### src/rtl/mem_port_arbiter_pkg.sv
// Shared types and helpers for the memory port arbiter and its timeout counter.
package mem_arb_pkg;

  typedef enum logic [1:0] {
    IDLE   = 2'd0,
    BUSY_I = 2'd1,
    BUSY_D = 2'd2,
    RESP   = 2'd3
  } arb_state_e;

  typedef enum logic {
    OWN_I = 1'b0,
    OWN_D = 1'b1
  } arb_owner_e;

  localparam logic WE_WRITE = 1'b1;
  localparam logic WE_READ  = 1'b0;

  // Bits needed to hold values 0..value-1; never less than one bit.
  function automatic int clog2(input int value);
    int width;
    width = 1;
    while ((1 << width) < value) width++;
    return width;
  endfunction

endpackage

### src/rtl/mem_port_arbiter_if.sv
// Bundle of the fetch port, data port and unified memory port.
// slave  : the arbiter's view (serves the core, drives the memory).
// master : the surrounding core + memory view.
interface mem_port_arbiter_if #(
  parameter int ADDR_W = 8,
  parameter int DATA_W = 32
);

  logic              i_request;
  logic              i_we_re;
  logic [3:0]        i_mask;
  logic [ADDR_W-1:0] i_address;
  logic [DATA_W-1:0] i_data_in;
  logic              i_valid;
  logic [DATA_W-1:0] i_data_out;

  logic              d_request;
  logic              d_we_re;
  logic [3:0]        d_mask;
  logic              d_load;
  logic [ADDR_W-1:0] d_address;
  logic [DATA_W-1:0] d_data_in;
  logic              d_valid;
  logic [DATA_W-1:0] d_data_out;

  logic              mem_request;
  logic              mem_we_re;
  logic [3:0]        mem_mask;
  logic              mem_load;
  logic [ADDR_W-1:0] mem_address;
  logic [DATA_W-1:0] mem_data_in;
  logic              mem_valid;
  logic [DATA_W-1:0] mem_data_out;
  logic              err;

  modport slave (
    input  i_request, i_we_re, i_mask, i_address, i_data_in,
    output i_valid, i_data_out,
    input  d_request, d_we_re, d_mask, d_load, d_address, d_data_in,
    output d_valid, d_data_out,
    output mem_request, mem_we_re, mem_mask, mem_load, mem_address, mem_data_in,
    input  mem_valid, mem_data_out,
    output err
  );

  modport master (
    output i_request, i_we_re, i_mask, i_address, i_data_in,
    input  i_valid, i_data_out,
    output d_request, d_we_re, d_mask, d_load, d_address, d_data_in,
    input  d_valid, d_data_out,
    input  mem_request, mem_we_re, mem_mask, mem_load, mem_address, mem_data_in,
    output mem_valid, mem_data_out,
    input  err
  );

endinterface

### src/rtl/mem_port_arbiter_timeout.sv
// Loadable down-counter with a terminal-count expire flag. Load with N-1 to
// expire on the Nth enabled cycle after the load.
module mem_arb_timeout #(
  parameter int CNT_W = 6
) (
  input  logic             clk,
  input  logic             rst,
  input  logic             load_i,
  input  logic             en_i,
  input  logic [CNT_W-1:0] load_val_i,
  output logic             expire_o
);

  logic [CNT_W-1:0] cnt_q;

  // Reload on request, otherwise count down while enabled and park at zero.
  always_ff @(posedge clk or negedge rst) begin
    if (!rst) begin
      cnt_q <= '0;
    end else if (load_i) begin
      cnt_q <= load_val_i;
    end else if (en_i && (cnt_q != '0)) begin
      cnt_q <= cnt_q - 1'b1;
    end
  end

  assign expire_o = en_i && (cnt_q == '0);

endmodule

### src/rtl/mem_port_arbiter.sv
// Shares one single-ported memory between the fetch and data ports.
// Data has priority, bounded by a streak limit so a pending fetch is served.
//
//   state  | meaning
//   -------+-------------------------------------------------------------
//   IDLE   | arbitrate; capture the winner's command into mem_* registers
//   BUSY_I | fetch command on the memory port, waiting for mem_valid/timeout
//   BUSY_D | data command on the memory port, waiting for mem_valid/timeout
//   RESP   | one-cycle valid (and err on timeout) back to the owner
module mem_port_arbiter
  import mem_arb_pkg::*;
#(
  parameter int ADDR_W       = 8,
  parameter int DATA_W       = 32,
  parameter int MAX_D_STREAK = 4,
  parameter int TIMEOUT      = 64
) (
  input  logic              clk,
  input  logic              rst,
  mem_port_arbiter_if.slave bus
);

  localparam int                 TMR_W    = clog2(TIMEOUT);
  localparam int                 STRK_W   = clog2(MAX_D_STREAK + 1);
  localparam logic [TMR_W-1:0]   TMR_LOAD = TMR_W'(TIMEOUT - 1);
  localparam logic [STRK_W-1:0]  STRK_MAX = STRK_W'(MAX_D_STREAK);

  arb_state_e        state_q;
  arb_owner_e        owner_q;
  logic [STRK_W-1:0] streak_q;

  logic              mem_request_q;
  logic              mem_we_re_q;
  logic [3:0]        mem_mask_q;
  logic              mem_load_q;
  logic [ADDR_W-1:0] mem_address_q;
  logic [DATA_W-1:0] mem_data_in_q;
  logic              i_valid_q;
  logic              d_valid_q;
  logic [DATA_W-1:0] i_data_out_q;
  logic [DATA_W-1:0] d_data_out_q;
  logic              err_q;

  logic grant_d;
  logic grant_i;
  logic busy;
  logic tmr_expire;

  // The streak check is what lets a waiting fetch through; streak_q can only
  // reach STRK_MAX, never pass it, because a D grant needs streak_q < STRK_MAX
  // whenever a fetch is pending.
  assign grant_d = (state_q == IDLE) && bus.d_request &&
                   (!bus.i_request || (streak_q < STRK_MAX));
  assign grant_i = (state_q == IDLE) && !grant_d && bus.i_request;
  assign busy    = (state_q == BUSY_I) || (state_q == BUSY_D);

  mem_arb_timeout #(
    .CNT_W (TMR_W)
  ) u_timeout (
    .clk        (clk),
    .rst        (rst),
    .load_i     (grant_d || grant_i),
    .en_i       (busy),
    .load_val_i (TMR_LOAD),
    .expire_o   (tmr_expire)
  );

  // Arbitration, command capture, completion and response sequencing.
  always_ff @(posedge clk or negedge rst) begin
    if (!rst) begin
      state_q       <= IDLE;
      owner_q       <= OWN_I;
      streak_q      <= '0;
      mem_request_q <= 1'b0;
      mem_we_re_q   <= 1'b0;
      mem_mask_q    <= '0;
      mem_load_q    <= 1'b0;
      mem_address_q <= '0;
      mem_data_in_q <= '0;
      i_valid_q     <= 1'b0;
      d_valid_q     <= 1'b0;
      i_data_out_q  <= '0;
      d_data_out_q  <= '0;
      err_q         <= 1'b0;
    end else begin
      case (state_q)
        IDLE: begin
          if (grant_d) begin
            state_q       <= BUSY_D;
            owner_q       <= OWN_D;
            mem_request_q <= 1'b1;
            mem_we_re_q   <= bus.d_we_re;
            mem_mask_q    <= bus.d_mask;
            mem_load_q    <= bus.d_load;
            mem_address_q <= bus.d_address;
            mem_data_in_q <= bus.d_data_in;
            streak_q      <= bus.i_request ? streak_q + 1'b1 : '0;
          end else if (grant_i) begin
            state_q       <= BUSY_I;
            owner_q       <= OWN_I;
            mem_request_q <= 1'b1;
            mem_we_re_q   <= bus.i_we_re;
            mem_mask_q    <= bus.i_mask;
            mem_load_q    <= 1'b0;
            mem_address_q <= bus.i_address;
            mem_data_in_q <= bus.i_data_in;
            streak_q      <= '0;
          end else if (!bus.i_request) begin
            streak_q <= '0;
          end
        end
        BUSY_I, BUSY_D: begin
          // A response arriving on the final timer cycle still counts.
          if (bus.mem_valid) begin
            mem_request_q <= 1'b0;
            state_q       <= RESP;
            err_q         <= 1'b0;
            if (owner_q == OWN_D) begin
              d_valid_q <= 1'b1;
              if (mem_we_re_q == WE_READ) d_data_out_q <= bus.mem_data_out;
            end else begin
              i_valid_q <= 1'b1;
              if (mem_we_re_q == WE_READ) i_data_out_q <= bus.mem_data_out;
            end
          end else if (tmr_expire) begin
            mem_request_q <= 1'b0;
            state_q       <= RESP;
            err_q         <= 1'b1;
            if (owner_q == OWN_D) begin
              d_valid_q    <= 1'b1;
              d_data_out_q <= '0;
            end else begin
              i_valid_q    <= 1'b1;
              i_data_out_q <= '0;
            end
          end
        end
        RESP: begin
          i_valid_q <= 1'b0;
          d_valid_q <= 1'b0;
          err_q     <= 1'b0;
          state_q   <= IDLE;
        end
        default: begin
          state_q <= IDLE;
        end
      endcase
    end
  end

  assign bus.mem_request = mem_request_q;
  assign bus.mem_we_re   = mem_we_re_q;
  assign bus.mem_mask    = mem_mask_q;
  assign bus.mem_load    = mem_load_q;
  assign bus.mem_address = mem_address_q;
  assign bus.mem_data_in = mem_data_in_q;
  assign bus.i_valid     = i_valid_q;
  assign bus.i_data_out  = i_data_out_q;
  assign bus.d_valid     = d_valid_q;
  assign bus.d_data_out  = d_data_out_q;
  assign bus.err         = err_q;

endmodule

### src/flat_wrapper.sv
// flat-port wrapper written by rule: the top's interface ports become plain ports
module mem_port_arbiter_flat import mem_arb_pkg::*;
#(
  parameter int ADDR_W       = 8,
  parameter int DATA_W       = 32,
  parameter int MAX_D_STREAK = 4,
  parameter int TIMEOUT      = 64
)
  (clk, rst, bus_i_request, bus_i_we_re, bus_i_mask, bus_i_address, bus_i_data_in, bus_i_valid, bus_i_data_out, bus_d_request, bus_d_we_re, bus_d_mask, bus_d_load, bus_d_address, bus_d_data_in, bus_d_valid, bus_d_data_out, bus_mem_request, bus_mem_we_re, bus_mem_mask, bus_mem_load, bus_mem_address, bus_mem_data_in, bus_mem_valid, bus_mem_data_out, bus_err);
  mem_port_arbiter_if #(.ADDR_W(ADDR_W), .DATA_W(DATA_W)) bus_i ();
  input  logic clk;
  input  logic rst;
  input wire logic [$bits(bus_i.i_request)-1:0] bus_i_request;
  input wire logic [$bits(bus_i.i_we_re)-1:0] bus_i_we_re;
  input wire logic [$bits(bus_i.i_mask)-1:0] bus_i_mask;
  input wire logic [$bits(bus_i.i_address)-1:0] bus_i_address;
  input wire logic [$bits(bus_i.i_data_in)-1:0] bus_i_data_in;
  output wire logic [$bits(bus_i.i_valid)-1:0] bus_i_valid;
  output wire logic [$bits(bus_i.i_data_out)-1:0] bus_i_data_out;
  input wire logic [$bits(bus_i.d_request)-1:0] bus_d_request;
  input wire logic [$bits(bus_i.d_we_re)-1:0] bus_d_we_re;
  input wire logic [$bits(bus_i.d_mask)-1:0] bus_d_mask;
  input wire logic [$bits(bus_i.d_load)-1:0] bus_d_load;
  input wire logic [$bits(bus_i.d_address)-1:0] bus_d_address;
  input wire logic [$bits(bus_i.d_data_in)-1:0] bus_d_data_in;
  output wire logic [$bits(bus_i.d_valid)-1:0] bus_d_valid;
  output wire logic [$bits(bus_i.d_data_out)-1:0] bus_d_data_out;
  output wire logic [$bits(bus_i.mem_request)-1:0] bus_mem_request;
  output wire logic [$bits(bus_i.mem_we_re)-1:0] bus_mem_we_re;
  output wire logic [$bits(bus_i.mem_mask)-1:0] bus_mem_mask;
  output wire logic [$bits(bus_i.mem_load)-1:0] bus_mem_load;
  output wire logic [$bits(bus_i.mem_address)-1:0] bus_mem_address;
  output wire logic [$bits(bus_i.mem_data_in)-1:0] bus_mem_data_in;
  input wire logic [$bits(bus_i.mem_valid)-1:0] bus_mem_valid;
  input wire logic [$bits(bus_i.mem_data_out)-1:0] bus_mem_data_out;
  output wire logic [$bits(bus_i.err)-1:0] bus_err;
  assign bus_i.i_request = bus_i_request;
  assign bus_i.i_we_re = bus_i_we_re;
  assign bus_i.i_mask = bus_i_mask;
  assign bus_i.i_address = bus_i_address;
  assign bus_i.i_data_in = bus_i_data_in;
  assign bus_i_valid = bus_i.i_valid;
  assign bus_i_data_out = bus_i.i_data_out;
  assign bus_i.d_request = bus_d_request;
  assign bus_i.d_we_re = bus_d_we_re;
  assign bus_i.d_mask = bus_d_mask;
  assign bus_i.d_load = bus_d_load;
  assign bus_i.d_address = bus_d_address;
  assign bus_i.d_data_in = bus_d_data_in;
  assign bus_d_valid = bus_i.d_valid;
  assign bus_d_data_out = bus_i.d_data_out;
  assign bus_mem_request = bus_i.mem_request;
  assign bus_mem_we_re = bus_i.mem_we_re;
  assign bus_mem_mask = bus_i.mem_mask;
  assign bus_mem_load = bus_i.mem_load;
  assign bus_mem_address = bus_i.mem_address;
  assign bus_mem_data_in = bus_i.mem_data_in;
  assign bus_i.mem_valid = bus_mem_valid;
  assign bus_i.mem_data_out = bus_mem_data_out;
  assign bus_err = bus_i.err;
  mem_port_arbiter #(.ADDR_W(ADDR_W), .DATA_W(DATA_W), .MAX_D_STREAK(MAX_D_STREAK), .TIMEOUT(TIMEOUT)) u_core (.clk(clk), .rst(rst), .bus(bus_i));
endmodule
### config.mk
export PLATFORM = ihp-sg13g2
export DESIGN_NAME = mem_port_arbiter_flat
export DESIGN_NICKNAME = d
export VERILOG_FILES = /design/src/rtl/mem_port_arbiter_pkg.sv /design/src/rtl/mem_port_arbiter_if.sv /design/src/rtl/mem_port_arbiter_timeout.sv /design/src/rtl/mem_port_arbiter.sv /design/src/flat_wrapper.sv
export SDC_FILE = /design/constraint.sdc
export NUM_CORES = 1
export LEC_CHECK = 0
export BUFFER_PORTS_ARGS = -buffer_cell sg13g2_buf_2
export CORE_MARGIN = 22
export CORE_UTILIZATION = 40
export DETAILED_ROUTE_END_ITERATION = 10
export HOLD_SLACK_MARGIN = 0.15
export PLACE_DENSITY = 0.67
export SYNTH_ARGS = -nofsm -noshare
export SYNTH_HDL_FRONTEND = slang
export SYNTH_SLANG_ARGS = --single-unit
### constraint.sdc
create_clock -name clk -period 1.1 [get_ports clk]
set_input_delay 0.165 -clock clk [delete_from_list [all_inputs] [get_ports clk]]
set_output_delay 0.165 -clock clk [all_outputs]
set_load 0.01 [all_outputs]
### ihp-sg13g2_excerpts/config.mk
# From ihp-sg13g2/config.mk (excerpt)
# A value set with ?= is a default, which the design's own settings replace.
export DONT_USE_CELLS += \
sg13g2_lgcp_1 \
sg13g2_sighold \
sg13g2_slgcp_1 \
sg13g2_dfrbp_2
export CORE_MARGIN ?= 17.5
export PLACE_DENSITY ?= 0.65
export MIN_ROUTING_LAYER    ?= Metal2
export MAX_ROUTING_LAYER    ?= Metal5
### ihp-sg13g2_excerpts/tech.lef
# From ihp-sg13g2/lef/sg13g2_tech.lef (excerpt)
LAYER Metal1
  TYPE ROUTING ;
  DIRECTION HORIZONTAL ;
  PITCH 0.42 ;
  WIDTH 0.16 ;
END Metal1
LAYER Metal2
  TYPE ROUTING ;
  DIRECTION VERTICAL ;
  PITCH 0.48 ;
  WIDTH 0.20 ;
END Metal2
LAYER Metal3
  TYPE ROUTING ;
  DIRECTION HORIZONTAL ;
  PITCH 0.42 ;
  WIDTH 0.20 ;
END Metal3
LAYER Metal4
  TYPE ROUTING ;
  DIRECTION VERTICAL ;
  PITCH 0.48 ;
  WIDTH 0.20 ;
END Metal4
LAYER Metal5
  TYPE ROUTING ;
  DIRECTION HORIZONTAL ;
  PITCH 0.42 ;
  WIDTH 0.20 ;
END Metal5
# From ihp-sg13g2/lef/sg13g2_stdcell.lef (excerpt)
SITE CoreSite
  CLASS CORE ;
  SIZE 0.48 BY 3.78 ;
END CoreSite
### ihp-sg13g2_excerpts/setRC.tcl
# From ihp-sg13g2/setRC.tcl (excerpt)
# kohm/um and pF/um, for estimates until the routed wires are extracted.
set_layer_rc -layer Metal2 -resistance 2.53519E-03 -capacitance 1.69121E-04
set_layer_rc -layer Metal3 -resistance 1.54329E-03 -capacitance 1.82832E-04
set_layer_rc -layer Metal4 -resistance 6.31424E-04 -capacitance 1.66454E-04
set_layer_rc -layer Metal5 -resistance 6.84051E-04 -capacitance 8.57431E-05
set_wire_rc -signal -resistance 2.07259E-03 -capacitance 1.73072E-04
set_wire_rc -clock -resistance 2.48603E-03 -capacitance 1.44812E-04
### ihp-sg13g2_excerpts/cells.lib
/* Parts of the Liberty data used for synthesis and timing (excerpt, values as in the source). It
   holds, for a selection of cell families, the type with the most instances after synthesis of run
   1. Some cells of the worst setup path after synthesis of run 1 are included. Delay tables are
   given for some arcs of that path, cut to the rows and columns near its slews and loads. Where
   several tables fit an arc's edges, the slowest sets its delay; tables that set no delay on this
   path are left out. Everything else is left out. */
/* ihp-sg13g2/lib/sg13g2_stdcell_typ_1p20V_25C.lib */
library (sg13g2_stdcell_typ_1p20V_25C) {
  delay_model : table_lookup;
  capacitive_load_unit (1,pf);
  leakage_power_unit : "1pW";
  time_unit : "1ns";
  voltage_unit : "1V";
  input_threshold_pct_fall : 50;
  input_threshold_pct_rise : 50;
  nom_temperature : 25;
  nom_voltage : 1.2;
  output_threshold_pct_fall : 50;
  output_threshold_pct_rise : 50;
  slew_lower_threshold_pct_fall : 20;
  slew_lower_threshold_pct_rise : 20;
  slew_upper_threshold_pct_fall : 80;
  slew_upper_threshold_pct_rise : 80;
  operating_conditions (sg13g2_stdcell_typ_1p20V_25C) {
    process : 1;
    temperature : 25;
    voltage : 1.2;
  }
  lu_table_template (TIMING_DELAY_7x7ds1) {
    variable_1 : input_net_transition;
    variable_2 : total_output_net_capacitance;
  }
  cell (sg13g2_a21oi_1) {
    area : 9.072;
    pin (Y) {
      direction : "output";
      function : "!((A1*A2)+B1)";
      timing () {
        related_pin : "B1";
        timing_sense : negative_unate;
        timing_type : combinational;
        when : "(A1 * !A2)";
        cell_rise (TIMING_DELAY_7x7ds1) {
          index_1 ("0.0186, 0.0966");
          index_2 ("0.001, 0.0234");
          values ( \
            "0.0442518, 0.177882", \
            "0.0714742, 0.213119" \
          );
        }
      }
    }
    pin (A1) {
      direction : "input";
      capacitance : 0.00301392;
    }
    pin (A2) {
      direction : "input";
      capacitance : 0.00304949;
    }
    pin (B1) {
      direction : "input";
      capacitance : 0.00287829;
    }
  }
  cell (sg13g2_buf_2) {
    area : 9.072;
    pin (X) {
      direction : "output";
      function : "A";
      timing () {
        related_pin : "A";
        timing_sense : positive_unate;
        timing_type : combinational;
        cell_rise (TIMING_DELAY_7x7ds1) {
          index_1 ("0.0186, 0.0966");
          index_2 ("0.001, 0.0468, 0.078, 0.1296");
          values ( \
            "0.0560683, 0.126202, 0.169967, 0.241918", \
            "0.0935084, 0.164723, 0.20844, 0.280341" \
          );
        }
      }
    }
    pin (A) {
      direction : "input";
      capacitance : 0.00261926;
    }
  }
  cell (sg13g2_buf_4) {
    area : 14.5152;
    pin (X) {
      direction : "output";
      function : "A";
      timing () {
        related_pin : "A";
        timing_sense : positive_unate;
        timing_type : combinational;
        cell_rise (TIMING_DELAY_7x7ds1) {
          index_1 ("0.0966, 0.174, 0.3294");
          index_2 ("0.001, 0.0936");
          values ( \
            "0.112562, 0.189354", \
            "0.142069, 0.221334", \
            "0.186016, 0.270647" \
          );
        }
      }
    }
    pin (A) {
      direction : "input";
      capacitance : 0.00370215;
    }
  }
  cell (sg13g2_dfrbpq_1) {
    area : 48.9888;
    cell_leakage_power : 510.516;
    pin (Q) {
      direction : "output";
      function : "IQ";
    }
    pin (CLK) {
      direction : "input";
      capacitance : 0.00276968;
    }
    pin (D) {
      direction : "input";
      capacitance : 0.00141962;
    }
    pin (RESET_B) {
      direction : "input";
      capacitance : 0.00508666;
    }
    ff (IQ,IQN) {
      clear : "RESET_B'";
      clocked_on : "CLK";
      next_state : "D";
    }
  }
  cell (sg13g2_inv_1) {
    area : 5.4432;
    pin (Y) {
      direction : "output";
      function : "!(A)";
      timing () {
        related_pin : "A";
        timing_sense : negative_unate;
        timing_type : combinational;
        cell_fall (TIMING_DELAY_7x7ds1) {
          index_1 ("0.0186, 0.0966, 0.174");
          index_2 ("0.001, 0.0234, 0.039");
          values ( \
            "0.0198838, 0.0721482, 0.106608", \
            "0.0396842, 0.11785, 0.155482", \
            "0.0504068, 0.151895, 0.196172" \
          );
        }
      }
    }
    pin (A) {
      direction : "input";
      capacitance : 0.00286745;
    }
  }
  cell (sg13g2_mux2_1) {
    area : 18.144;
    cell_leakage_power : 246.339;
    pin (X) {
      direction : "output";
      function : "(!S*A0)+(S*A1)";
      timing () {
        related_pin : "A0";
        timing_sense : positive_unate;
        timing_type : combinational;
        cell_fall (TIMING_DELAY_7x7ds1) {
          index_1 ("0.0186, 0.0966");
          index_2 ("0.001, 0.0234");
          values ( \
            "0.0971854, 0.171616", \
            "0.128783, 0.204304" \
          );
        }
      }
      timing () {
        related_pin : "S";
        timing_sense : negative_unate;
        timing_type : combinational;
        when : "(A0 * !A1)";
        cell_fall (TIMING_DELAY_7x7ds1) {
          index_1 ("0.0186, 0.0966, 0.174");
          index_2 ("0.001, 0.0234");
          values ( \
            "0.138607, 0.204684", \
            "0.171992, 0.237997", \
            "0.193266, 0.259153" \
          );
        }
      }
    }
    pin (A0) {
      direction : "input";
      capacitance : 0.00278055;
    }
    pin (A1) {
      direction : "input";
      capacitance : 0.00288461;
    }
    pin (S) {
      direction : "input";
      capacitance : 0.00505031;
    }
  }
  cell (sg13g2_o21ai_1) {
    area : 9.072;
    cell_leakage_power : 126.64;
    pin (Y) {
      direction : "output";
      function : "!((A1+A2)*B1)";
    }
    pin (A1) {
      direction : "input";
      capacitance : 0.00337155;
    }
    pin (A2) {
      direction : "input";
      capacitance : 0.0033406;
    }
    pin (B1) {
      direction : "input";
      capacitance : 0.00320963;
    }
  }
}
Word level (Yosys, flattened, before mapping)
Cells that the tools add are included.
{ "op_classes": {"n_eq_ne": 7, "add_sub_neg": 2, "mux": 47, "n_reduce_logical": 27, "n_lt_le_gt_ge": 1, "bitwise": 1} }
{ "op_table": {"columns": ["cell", "count"], "rows": [
  ["$mux 32", 11],
  ["$mux 1", 17],
  ["$mux 8", 2],
  ["$mux 3", 4],
  ["$mux 6", 2],
  ["$reduce_bool 2->1", 5],
  ["$mux 2", 4],
  ["$mux 4", 2],
  ["$pmux 1 s2", 4],
  ["$reduce_and 2->1", 4],
  ["$reduce_and 4->1", 2],
  ["$logic_and 1x1->1", 6],
  ["$logic_not 6->1", 1],
  ["$ne 3x1->1 const B", 2],
  ["$pmux 2 s3", 1],
  ["$reduce_bool 6->1", 1],
  ["$sub 6x1->6 const B", 1],
  ["$eq 2x2->1 const B", 2],
  ["$add 3x1->3 const B", 1],
  ["$logic_or 1x1->1", 3],
  ["$lt 3x3->1 const B", 1],
  ["$ne 3x2->1 const B", 1],
  ["$reduce_and 3->1", 1],
  ["$eq 2x1->1 const B", 1],
  ["5 further kinds", 6]
]} }
{ "totals": {"regBits": 126, "word_cells": 100, "out_inout_bits": 114, "input_bits": 128} }

Longest topological paths before layout
Gate-level depths: netlist of run 1.
{ "logic_depth": {"word_depth": 9, "ltp_mapped": 7, "depth_no_buf": 4} }

By module
A second synthesis of run 1 with hierarchy kept.
{ "hier_totals": {"hier_cells": 528, "hier_area_um2": 10558.0} }
{ "by_module_without_submodules": {"columns": ["module", "instances", "seq_area_each_um2", "area_per_inst_um2", "cells_each"], "rows": [
  ["mem_port_arbiter", 1, 5878.7, 9866.7, 482],
  ["mem_arb_timeout", 1, 293.9, 691.2, 46]
]} }

Worst setup path before layout of run 1
OpenSTA, ideal clock, no wires.
{ "synth_timing": {"kind": "in2reg", "startpoint": "in bus_d_request", "endpoint": "reg u_core.mem_data_in_q[20] (netlist: u_core.bus.mem_data_in[20])", "stages": 6, "t_arrival_ps": 864, "setup_time_ps": 122, "t_required_ps": 978, "setup_slack_ps": 114, "path_buffers": 2, "cell_sequence": "inv_1 > a21oi_1 > buf_2 > buf_4 > mux2_1 > mux2_1"} }
{ "synth_via": {"elab_chain_len": 7, "elab_cells_between_ends": 8, "cone_classes": "mux (1); reduce/logical (7)"} }
{ "synth_lines": {"columns": ["item", "line_no", "rtl"], "rows": [
  ["start: declaration", "flat_wrapper.sv:20", "input wire logic [$bits(bus_i.d_request)-1:0] bus_d_request;"],
  ["$logic_and 1x1->1 (*) (2 in a row)", "mem_port_arbiter.sv:52", "assign grant_d = (state_q == IDLE) && bus.d_request &&"],
  ["$logic_not 1->1", "mem_port_arbiter.sv:54", "assign grant_i = (state_q == IDLE) && !grant_d && bus.i_request;"],
  ["$logic_and 1x1->1 (2 in a row)", "mem_port_arbiter.sv:54", null],
  ["$reduce_bool 2->1 (no line)", null, null],
  ["$reduce_and 2->1 (no line)", null, null],
  ["end signal: assignment", "mem_port_arbiter.sv:96", "mem_data_in_q <= bus.d_data_in;"],
  ["end signal: assignment", "mem_port_arbiter.sv:106", "mem_data_in_q <= bus.i_data_in;"],
  ["end: declaration", "mem_port_arbiter.sv:37", "logic [DATA_W-1:0] mem_data_in_q;"]
]} }
Mark *: on every way between the ends. The rest lies on a longest branch, timed or not.
A chain may end at the register's enable or synchronous reset.

Final worst setup path of run 1
{ "layout_timing": {"startpoint": "reg u_core.state_q[1]", "endpoint": "reg u_core.d_data_out_q[30] (netlist: u_core.bus.d_data_out[30])"} }
{ "layout_via": {"elab_chain_len": 5, "elab_cells_between_ends": 7, "cone_classes": "eq/ne (2); reduce/logical (5)"} }
{ "layout_lines": {"columns": ["item", "line_no", "rtl"], "rows": [
  ["start: declaration", "mem_port_arbiter.sv:28", "arb_state_e state_q;"],
  ["start signal: assignment", "mem_port_arbiter.sv:71", "state_q <= IDLE;"],
  ["start signal: assignment", "mem_port_arbiter.sv:89", "state_q <= BUSY_D;"],
  ["start signal: assignment", "mem_port_arbiter.sv:99", "state_q <= BUSY_I;"],
  ["$eq 2x1->1 or $eq 2x2->1 (tied branches)", "mem_port_arbiter.sv:55, mem_port_arbiter.sv:86", null],
  ["$logic_or 1x1->1", "mem_port_arbiter.sv:55", "assign busy = (state_q == BUSY_I) || (state_q == BUSY_D);"],
  ["$logic_and 1x1->1", "mem_port_arbiter_timeout.sv:27", "assign expire_o = en_i && (cnt_q == '0);"],
  ["$reduce_bool 2->1 (no line)", null, null],
  ["$reduce_and 4->1 (no line) (*)", null, null],
  ["end signal: assignment", "mem_port_arbiter.sv:120", "if (mem_we_re_q == WE_READ) d_data_out_q <= bus.mem_data_out;"],
  ["end: declaration", "mem_port_arbiter.sv:41", "logic [DATA_W-1:0] d_data_out_q;"]
]} }
Marked as above.

The excerpt's cells in the synthesized netlist of run 1
{ "synth_cells_by_type": {"columns": ["cell", "count", "total_area_um2"], "rows": [
  ["o21ai_1", 131, 1188.4],
  ["dfrbpq_1", 126, 6172.6],
  ["mux2_1", 90, 1633.0],
  ["buf_2", 18, 163.3],
  ["inv_1", 10, 54.4],
  ["buf_4", 7, 101.6],
  ["a21oi_1", 4, 36.3],
  ["types not in the excerpt (22)", 153, 1590.9],
  ["all cells", 539, 10940.5]
]} }

Slew, load and delay along the worst setup path after synthesis of run 1
OpenSTA, ideal clock, no wires.
{ "synth_launch": {"kind": "in2reg", "input_arrival_ns": 0.1650} }
{ "synth_arcs": {"columns": ["cell", "pins", "edge_in_out", "input_slew_ns", "load_cap_pF", "arc_delay_ns", "t_out_ns"], "rows": [
  ["inv_1", "A->Y", "rise->fall", 0.0000, 0.0061, 0.0256, 0.1906],
  ["a21oi_1", "B1->Y", "fall->rise", 0.0216, 0.0072, 0.0827, 0.2733],
  ["buf_2", "A->X", "rise->rise", 0.0868, 0.0485, 0.1623, 0.4356],
  ["buf_4", "A->X", "rise->rise", 0.1078, 0.0510, 0.1585, 0.5940],
  ["mux2_1", "S->X", "rise->fall", 0.0688, 0.0027, 0.1652, 0.7593],
  ["mux2_1", "A0->X", "fall->fall", 0.0340, 0.0014, 0.1049, 0.8642]
]} }
{ "synth_capture": {"t_arrival_ns": 0.8642, "t_required_ns": 0.9781, "setup_slack_ns": 0.1140} }

==> results of run 1 <==
[cell type report]
type / instances / area (um^2) / share of cell area (%)
inverters: 10 / 54.43 / 0.3107
flip-flops and latches: 126 / 6180 / 35.27
clock inverters: 2 / 10.89 / 0.06214
clock buffers: 49 / 1504 / 8.585
multi-input cells: 356 / 4228 / 24.13
repair buffers: 490 / 5543 / 31.64
[worst min-delay path, cell delays in order]
cell and delay [ps]:
buf_2 80, o21ai_1 60, a21o_1 120, o21ai_1 50
[synthesized netlist by cell type (3+ instances only)]
master	instances
nand3_1	8
inv_1	10
a21o_1	8
a21oi_1	4
xnor2_1	3
or2_1	8
a22oi_1	56
o21ai_1	131
buf_4	7
buf_1	16
mux2_1	90
nand2_1	26
dfrbpq_1	126
buf_2	18
nand2b_1	3
nor3_1	3
buf_8	6
[registers in the layout, summed over array words and instances (netlist names), 2 cells and up]
register / count
u_core.bus.mem_address: 8
u_core.bus.i_data_out: 32
u_core.state_q: 2
u_core.bus.mem_data_in: 32
u_core.streak_q: 3
u_core.bus.mem_mask: 4
u_core.bus.d_data_out: 32
u_core.u_timeout.cnt_q: 6
[worst max path at each step]
stage / from / end / slack (ps) / cells after the start
final: u_core.state_q[1] / u_core.bus.d_data_out[30] / 20 / 6
after global routing: u_core.state_q[1] / u_core.bus.d_data_out[30] / -30 / 6
after CTS: u_core.state_q[1] / u_core.bus.i_data_out[8] / -9 / 6
after detailed placement: u_core.state_q[1] / u_core.bus.mem_data_in[24] / -70 / 6
after global placement: bus_d_request / u_core.bus.mem_mask[1] / -20 / 7
after floorplan: bus_d_request / u_core.bus.mem_data_in[20] / 110 / 6
[layer usage]
metal   wire, um  vias up
Metal5        20        -
Metal4      1494        6
Metal1         -     3079
Metal2     16620     3088
Metal3     16380      250
[per-stage QoR]
| stage | instance area, um^2 | worst slack (ps) |
|---|---|---|
| finish | 17520 | 21.29 |
| global route | 17520 | -30.56 |
| CTS | 17330 | -8.817 |
| detailed placement | 13740 | -67.40 |
| global placement | 13720 | -17.54 |
| floorplan | 10940 | 114.0 |
[cells by family after synthesis]
kind of cell / after synthesis / share of synthesized area [%]
flops: 126 / 56.42
buf+inv: 57 / 5.274
mux: 90 / 14.93
simple gates: 62 / 5.042
xor+xnor: 4 / 0.5307
compound gates: 200 / 17.81
[power breakdown]
part | internal [mW] | switching (mW) | total [mW]
Combinational | 3.79 | 3.74 | 7.53
Sequential | 9.20 | 1.11 | 10.3
Clock | 4.31 | 1.70 | 6.01
Total | 17.3 | 6.56 | 23.9
[timing repair]
item	4_1_cts	5_1_grt
hold endpoints to repair	116	0
endpoints found under the setup margin	49	106
setup buffers	2	10
resized for setup	4	27
pin swaps	1	18
hold buffers	126	0
==> impl_results.md, run 1 <==
- Mapped Cells: ~540
- Fmax: 927.0 MHz
- Tot Pwr: 23.86 mW
- Top Usage Layer GRT: Metal2
- Hold path startpoint: bus_i_request
- Critical path's slowest cell: dfrbpq_2
- Tmin final: around 1100 ps
- Global-route wire length before repair: 51440 um
- Die ar.: between 40000 and 50000 um^2
- RR Endpoint: u_core.bus.d_data_out[30]
- GRT Total Usage: ~10%
- Worst path buffer plus inverter count: 2
- Family with the most delay on the worst path: compound AO/OA/AOI/OAI gates
- Core box area: around 27000 um^2
- ANT cells: 0
- CTS tree: done
- DP Cell Count: roughly 850
- Number of nets in the layout: 1161
- Routed wire length: around 35000 um
- GR Layer Usage Metal2: between 20% and 30%
- Number of remaining DRC errors: 0
- Most frequent cells in the layout: buf_2, o21ai_1, dlygate4sd3_1
- Worst endpoint required time: 1320 ps
- I/O pins: roughly 240
- Die Ht: around 210 um
- Cell depth of the worst hold path: 4
- Violated checks: max-fanout violations
- Root Buffer Master: buf_8
- Fill count: roughly 1200
- Crit path kind: reg2reg
- CP most frequent cell: buf_8
- Starting DRT DRC Count: between 400 and 500
- Top-area cell type share of the netlist area: roughly 56%
- Hold endpoint: u_core.state_q[0]
- Starting density of the core: 40.77%
- Total gr overflow: 0
- Reg-to-Reg Start: u_core.state_q[1]
- Critical Path AT: roughly 1300 ps
- Hold Path Class: in2reg
- Actual slew at the worst max-slew pin: about 230 ps
- Share of layout cells above drive strength 1: between 30% and 40%
- Worst Setup End Kind: register
- Crit-path cells: xnor2_1 -> nor3_2 -> buf_8 -> buf_8 -> a22oi_1 -> o21ai_1
- Peak supply drop: between 10 and 15 mV
- Slew margin rel.: about nine tenths
- Crit-path max cell delay: between 200 and 250 ps
- Leak pwr: between 700 and 800 nW
- Leading cell type in the layout, fill and taps excluded: buf_2
- Primary FF master, synth: dfrbpq_1
- Tcrit/Tclk final: between 90% and 100%
- Vias: between 6000 and 7000
- Via density: approximately 6.2
- Worst Reg-to-Reg Cells: 6
- Worst Setup Start Kind: register
- Max clock buf depth: 3
- Wire length per cell: roughly 33 um
- Final hold viol count: 0
- #FFs+latches synth: ~130
- Vias in the first global route: 6728
- Hpwl dp: 23210 um
- Skew-Pair Late Insertion Delay: about 370 ps
- Tapcell count: 0
- Core Util, Final: about 65%
- Mapped Nets: about 670
- Std cell rows: between 40 and 50
- Clock skew: about 6.2 ps
- Port bufs: about 240
- Mapped cell area: between 10000 and 15000 um^2
- Setup TNS: 0 ps
- Area leader, netlist: dfrbpq_1
- RSZ-0062 raised after global routing: yes
- Area grow syn2layout: 60.11%
- Max-cap violations: 0
- CTS Sinks: 126
- Status: complete, but fails checks
- Routing usage on Metal3: 17.19%
- Max-fanout violation count: 1
- Die W: between 200 and 250 um
- YS warnings: 1
- Final setup viols: 0
- Power density cells: between 1000 and 1500 nW/um^2
- Drt first pass iters: 5
- Synth unique cells: 29
- Cts bufs inserted: 49
- Grt Metal4 use: less than 1%
- Final hold slack: 155.8 ps
- Sequential fraction of the synthesis area: 56.42%
- Antenna violations before repair: 0
- Area contributors post-synth: dfrbpq_1, mux2_1, o21ai_1
- CTS H-tree lvls: 5
- Syn_area_per_cell: 20.30 um^2
- Critical path peak fanout: 8
- Fin. max-slew vios: 0
- Worst-path clk slew: around 20 ps
- Cell Count, Final, Fillers Out: around 1000
- Remaining antenna violation count: 0
- Reg-to-reg setup timing slack: 20 ps
- Largest net degree at the start of global routing: 17
- RePlAce Congestion: ~0.64
Power figures use the tool's default switching activity.
==> inputs of run 2 (changes only) <==
--- a/config.mk
+++ b/config.mk
@@ -11,6 +11,7 @@
 export DETAILED_ROUTE_END_ITERATION = 10
 export HOLD_SLACK_MARGIN = 0.15
 export PLACE_DENSITY = 0.67
+export REMOVE_ABC_BUFFERS = 1
 export SYNTH_ARGS = -nofsm -noshare
 export SYNTH_HDL_FRONTEND = slang
 export SYNTH_SLANG_ARGS = --single-unit
==> constraint.sdc (replaced) <==
create_clock -name clk -period 1.1 [get_ports clk]
set_input_delay 0.055 -clock clk [delete_from_list [all_inputs] [get_ports clk]]
set_output_delay 0.055 -clock clk [all_outputs]
set_load 0.01 [all_outputs]
==> run 2 against run 1 <==
- the flow still finishes with violations (max-fanout violations)
- clock power barely moved
- non-clock buffer count fell by 1
- utilization barely moved
- final cell count barely moved
- sequential share of layout area barely moved
- routed wire length rose by 2.6%
- global-route usage rose by 0.088 points
- first-iteration DRC count rose by 18%
- worst setup slack improved by 21 ps
- combinational power rose by 3.3%
==> impl_results.md, run 2 (synthesized netlist as in run 1, its figures left out) <==
- CTS Sinks: 126 (unchanged)
- Violated checks: max-fanout violations (unchanged)
- Crit-path cells: a21oi_1 -> buf_8 -> buf_2 -> mux2_1 -> mux2_1 (was xnor2_1 -> nor3_2 -> buf_8 -> buf_8 -> a22oi_1 -> o21ai_1)
- Multi-input gate area: 4217 um^2 (was 4228 um^2)
- Die W: 209.4 um (unchanged)
- Vias in the first global route: 6745 (was 6728)
- Std cell rows: 43 (unchanged)
- Power density cells: 1375 nW/um^2 (was 1362 nW/um^2)
- RePlAce Congestion: 0.6409 (was 0.6402)
- Register area: 6178 um^2 (was 6180 um^2)
- Number of nets in the layout: 1160 (was 1161)
- Most frequent cells in the layout: buf_2, o21ai_1, dlygate4sd3_1 (unchanged)
- Vias: 6390 (was 6423)
- GRT Total Usage: 10.42% (was 10.33%)
- Clk pwr share: 25.0% (was 25.2%)
- Clock skew: 5.859 ps (was 6.208 ps)
- Crit path kind: reg2reg (unchanged)
- Starting density of the core: 40.77% (unchanged)
- Hpwl dp: 23310 um (was 23210 um)
- Core Util, Final: 65.33% (was 65.28%)
- Worst-path clk slew: 20 ps (about the same)
- CTS tree: done (unchanged)
- Total gr overflow: 0 (unchanged)
- Worst endpoint required time: 1340 ps (was 1320 ps)
- Leading cell type in the layout, fill and taps excluded: buf_2 (unchanged)
- Tapcell count: 0 (unchanged)
- Critical Path AT: 1300 ps (about the same)
- Number of remaining DRC errors: 0 (unchanged)
- Tcrit/Tclk final: 96.18% (was 98.06%)
- ANT cells: 0 (unchanged)
- Seq pwr share: 42.7% (was 43.2%)
- Starting DRT DRC Count: 508 (was 430)
- Actual slew at the worst max-slew pin: 248.8 ps (was 229.8 ps)
- Largest net degree at the start of global routing: 17 (unchanged)
- Die ar.: 43850 um^2 (unchanged)
- Slew margin rel.: 90.08% (was 90.84%)
- Internal power: 17.43 mW (was 17.30 mW)
- Critical path peak fanout: 8 (unchanged)
- Post-place instance area: 13760 um^2 (was 13740 um^2)
- DP Cell Count: 845 (unchanged)
- Sw Share: 27.69% (was 27.48%)
- Global-route wire length before repair: 51880 um (was 51440 um)
- Design area: 17530 um^2 (was 17520 um^2)
- CTS H-tree lvls: 5 (unchanged)
- Area grow syn2layout: 60.22% (was 60.11%)
- Worst Setup End Kind: register (unchanged)
- Root Buffer Master: buf_8 (unchanged)
- Core box area: 26840 um^2 (unchanged)
- Final setup viols: 0 (unchanged)
- Cell Count, Final, Fillers Out: 1032 (was 1033)
- Routed wire length: 35430 um (was 34520 um)
- Family with the most delay on the worst path: multiplexers (was compound AO/OA/AOI/OAI gates)
- Port bufs: 241 (unchanged)
- Drt first pass iters: 4 (was 5)
- Reg-to-Reg Start: u_core.streak_q[2] (was u_core.state_q[1])
- Max-cap violations: 0 (unchanged)
- Antenna violations before repair: 0 (unchanged)
- Worst path buffer plus inverter count: 2 (unchanged)
- Final hold viol count: 0 (unchanged)
- Psw: 6.677 mW (was 6.557 mW)
- Setup crit start: u_core.streak_q[2] (was u_core.state_q[1])
- Hold Path Class: in2reg (unchanged)
- Cts bufs inserted: 49 (unchanged)
- Leak pwr: 784.5 nW (was 780.5 nW)
- Fill count: 1178 (was 1181)
- Hold path startpoint: bus_d_load (was bus_i_request)
- Via density: 6.192 (was 6.218)
- Die Ht: 209.4 um (unchanged)
- Max clock buf depth: 3 (unchanged)
- I/O pins: 242 (unchanged)
- Peak supply drop: 27.91 mV (was 14.03 mV)
- Max-fanout violation count: 1 (unchanged)
- Crit-path max cell delay: 200 ps (was 210 ps)
- Comb pwr share: 32.3% (was 31.6%)
- Wire length per cell: 34.33 um (was 33.42 um)
- Skew-Pair Late Insertion Delay: 370 ps (about the same)
- CP most frequent cell: mux2_1 (was buf_8)
- Worst Setup Start Kind: register (unchanged)
- Status: complete, but fails checks (unchanged)
- Critical path's slowest cell: dfrbpq_1 (was dfrbpq_2)
- Remaining antenna violation count: 0 (unchanged)
- Fmax: 945.2 MHz (was 927.0 MHz)
- Share of layout cells above drive strength 1: 35.08% (was 34.66%)
- Fin. max-slew vios: 0 (unchanged)
- Tmin final: 1058 ps (was 1079 ps)
run 2: per-stage QoR:
stage          TNS [ps]  hold slack (ps)  power [mW]  worst slack, ps
2_1_floorplan   -133590            151.8       13.75            -1322
3_3_place_gp          0            226.6       16.98            41.62
3_5_place_dp     -21.76            230.7       17.26           -18.02
4_1_cts               0            228.2       23.69            17.86
5_1_grt          -64.42            258.2       25.10           -17.77
6_report              0            237.8       24.11            42.07
run 2: power groups by stage:
stage          Clock, mW  Combinational [mW]  Sequential [mW]
2_1_floorplan          0                3.26             10.5
3_3_place_gp           0                6.80             10.2
3_5_place_dp           0                7.04             10.2
4_1_cts             6.05                7.39             10.2
5_1_grt             6.28                8.35             10.5
6_report            6.03                7.78             10.3
run 2: final timing paths:
kind / endpoint / depth (start not counted) / slack, ps
min reg2reg: u_core.bus.err / 2 / 280
min in group asynchronous: u_core.bus.i_data_out[7] / 2 / 330
max in group asynchronous: u_core.bus.mem_data_in[8] / 4 / 280
min: u_core.bus.mem_load / 4 / 240
max reg2reg: u_core.bus.mem_mask[0] / 5 / 40
max: u_core.bus.mem_mask[0] / 5 / 40
run 2: per-layer routing:
metal / routed length [um] / track usage (%) / vias up
Metal1: - / - / 3071
Metal5: 0 / 0 / -
Metal2: 16960 / 24.30 / 3071
Metal4: 1386 / 0.6321 / 0
Metal3: 17080 / 17.53 / 248
run 2: final cells by class:
cell class              instances  area share (%)
flip-flops and latches        126           35.24
repair buffers                489           31.76
multi-input cells             356           24.05
clock buffers                  49           8.579
inverters                      10          0.3105
clock inverters                 2         0.06209
run 2: worst min-delay path: stages:
cell,delay (ps)
dlygate4sd3_1,360
buf_2,70
nand3_1,30
nand2_1,40
run 2: timing repair:
item                       CTS  global route
resized for setup            9            16
hold buffers               128             0
setup endpoints to repair    9            85
pin swaps                    0             8
hold endpoints to repair   135             0
setup buffers                1             8
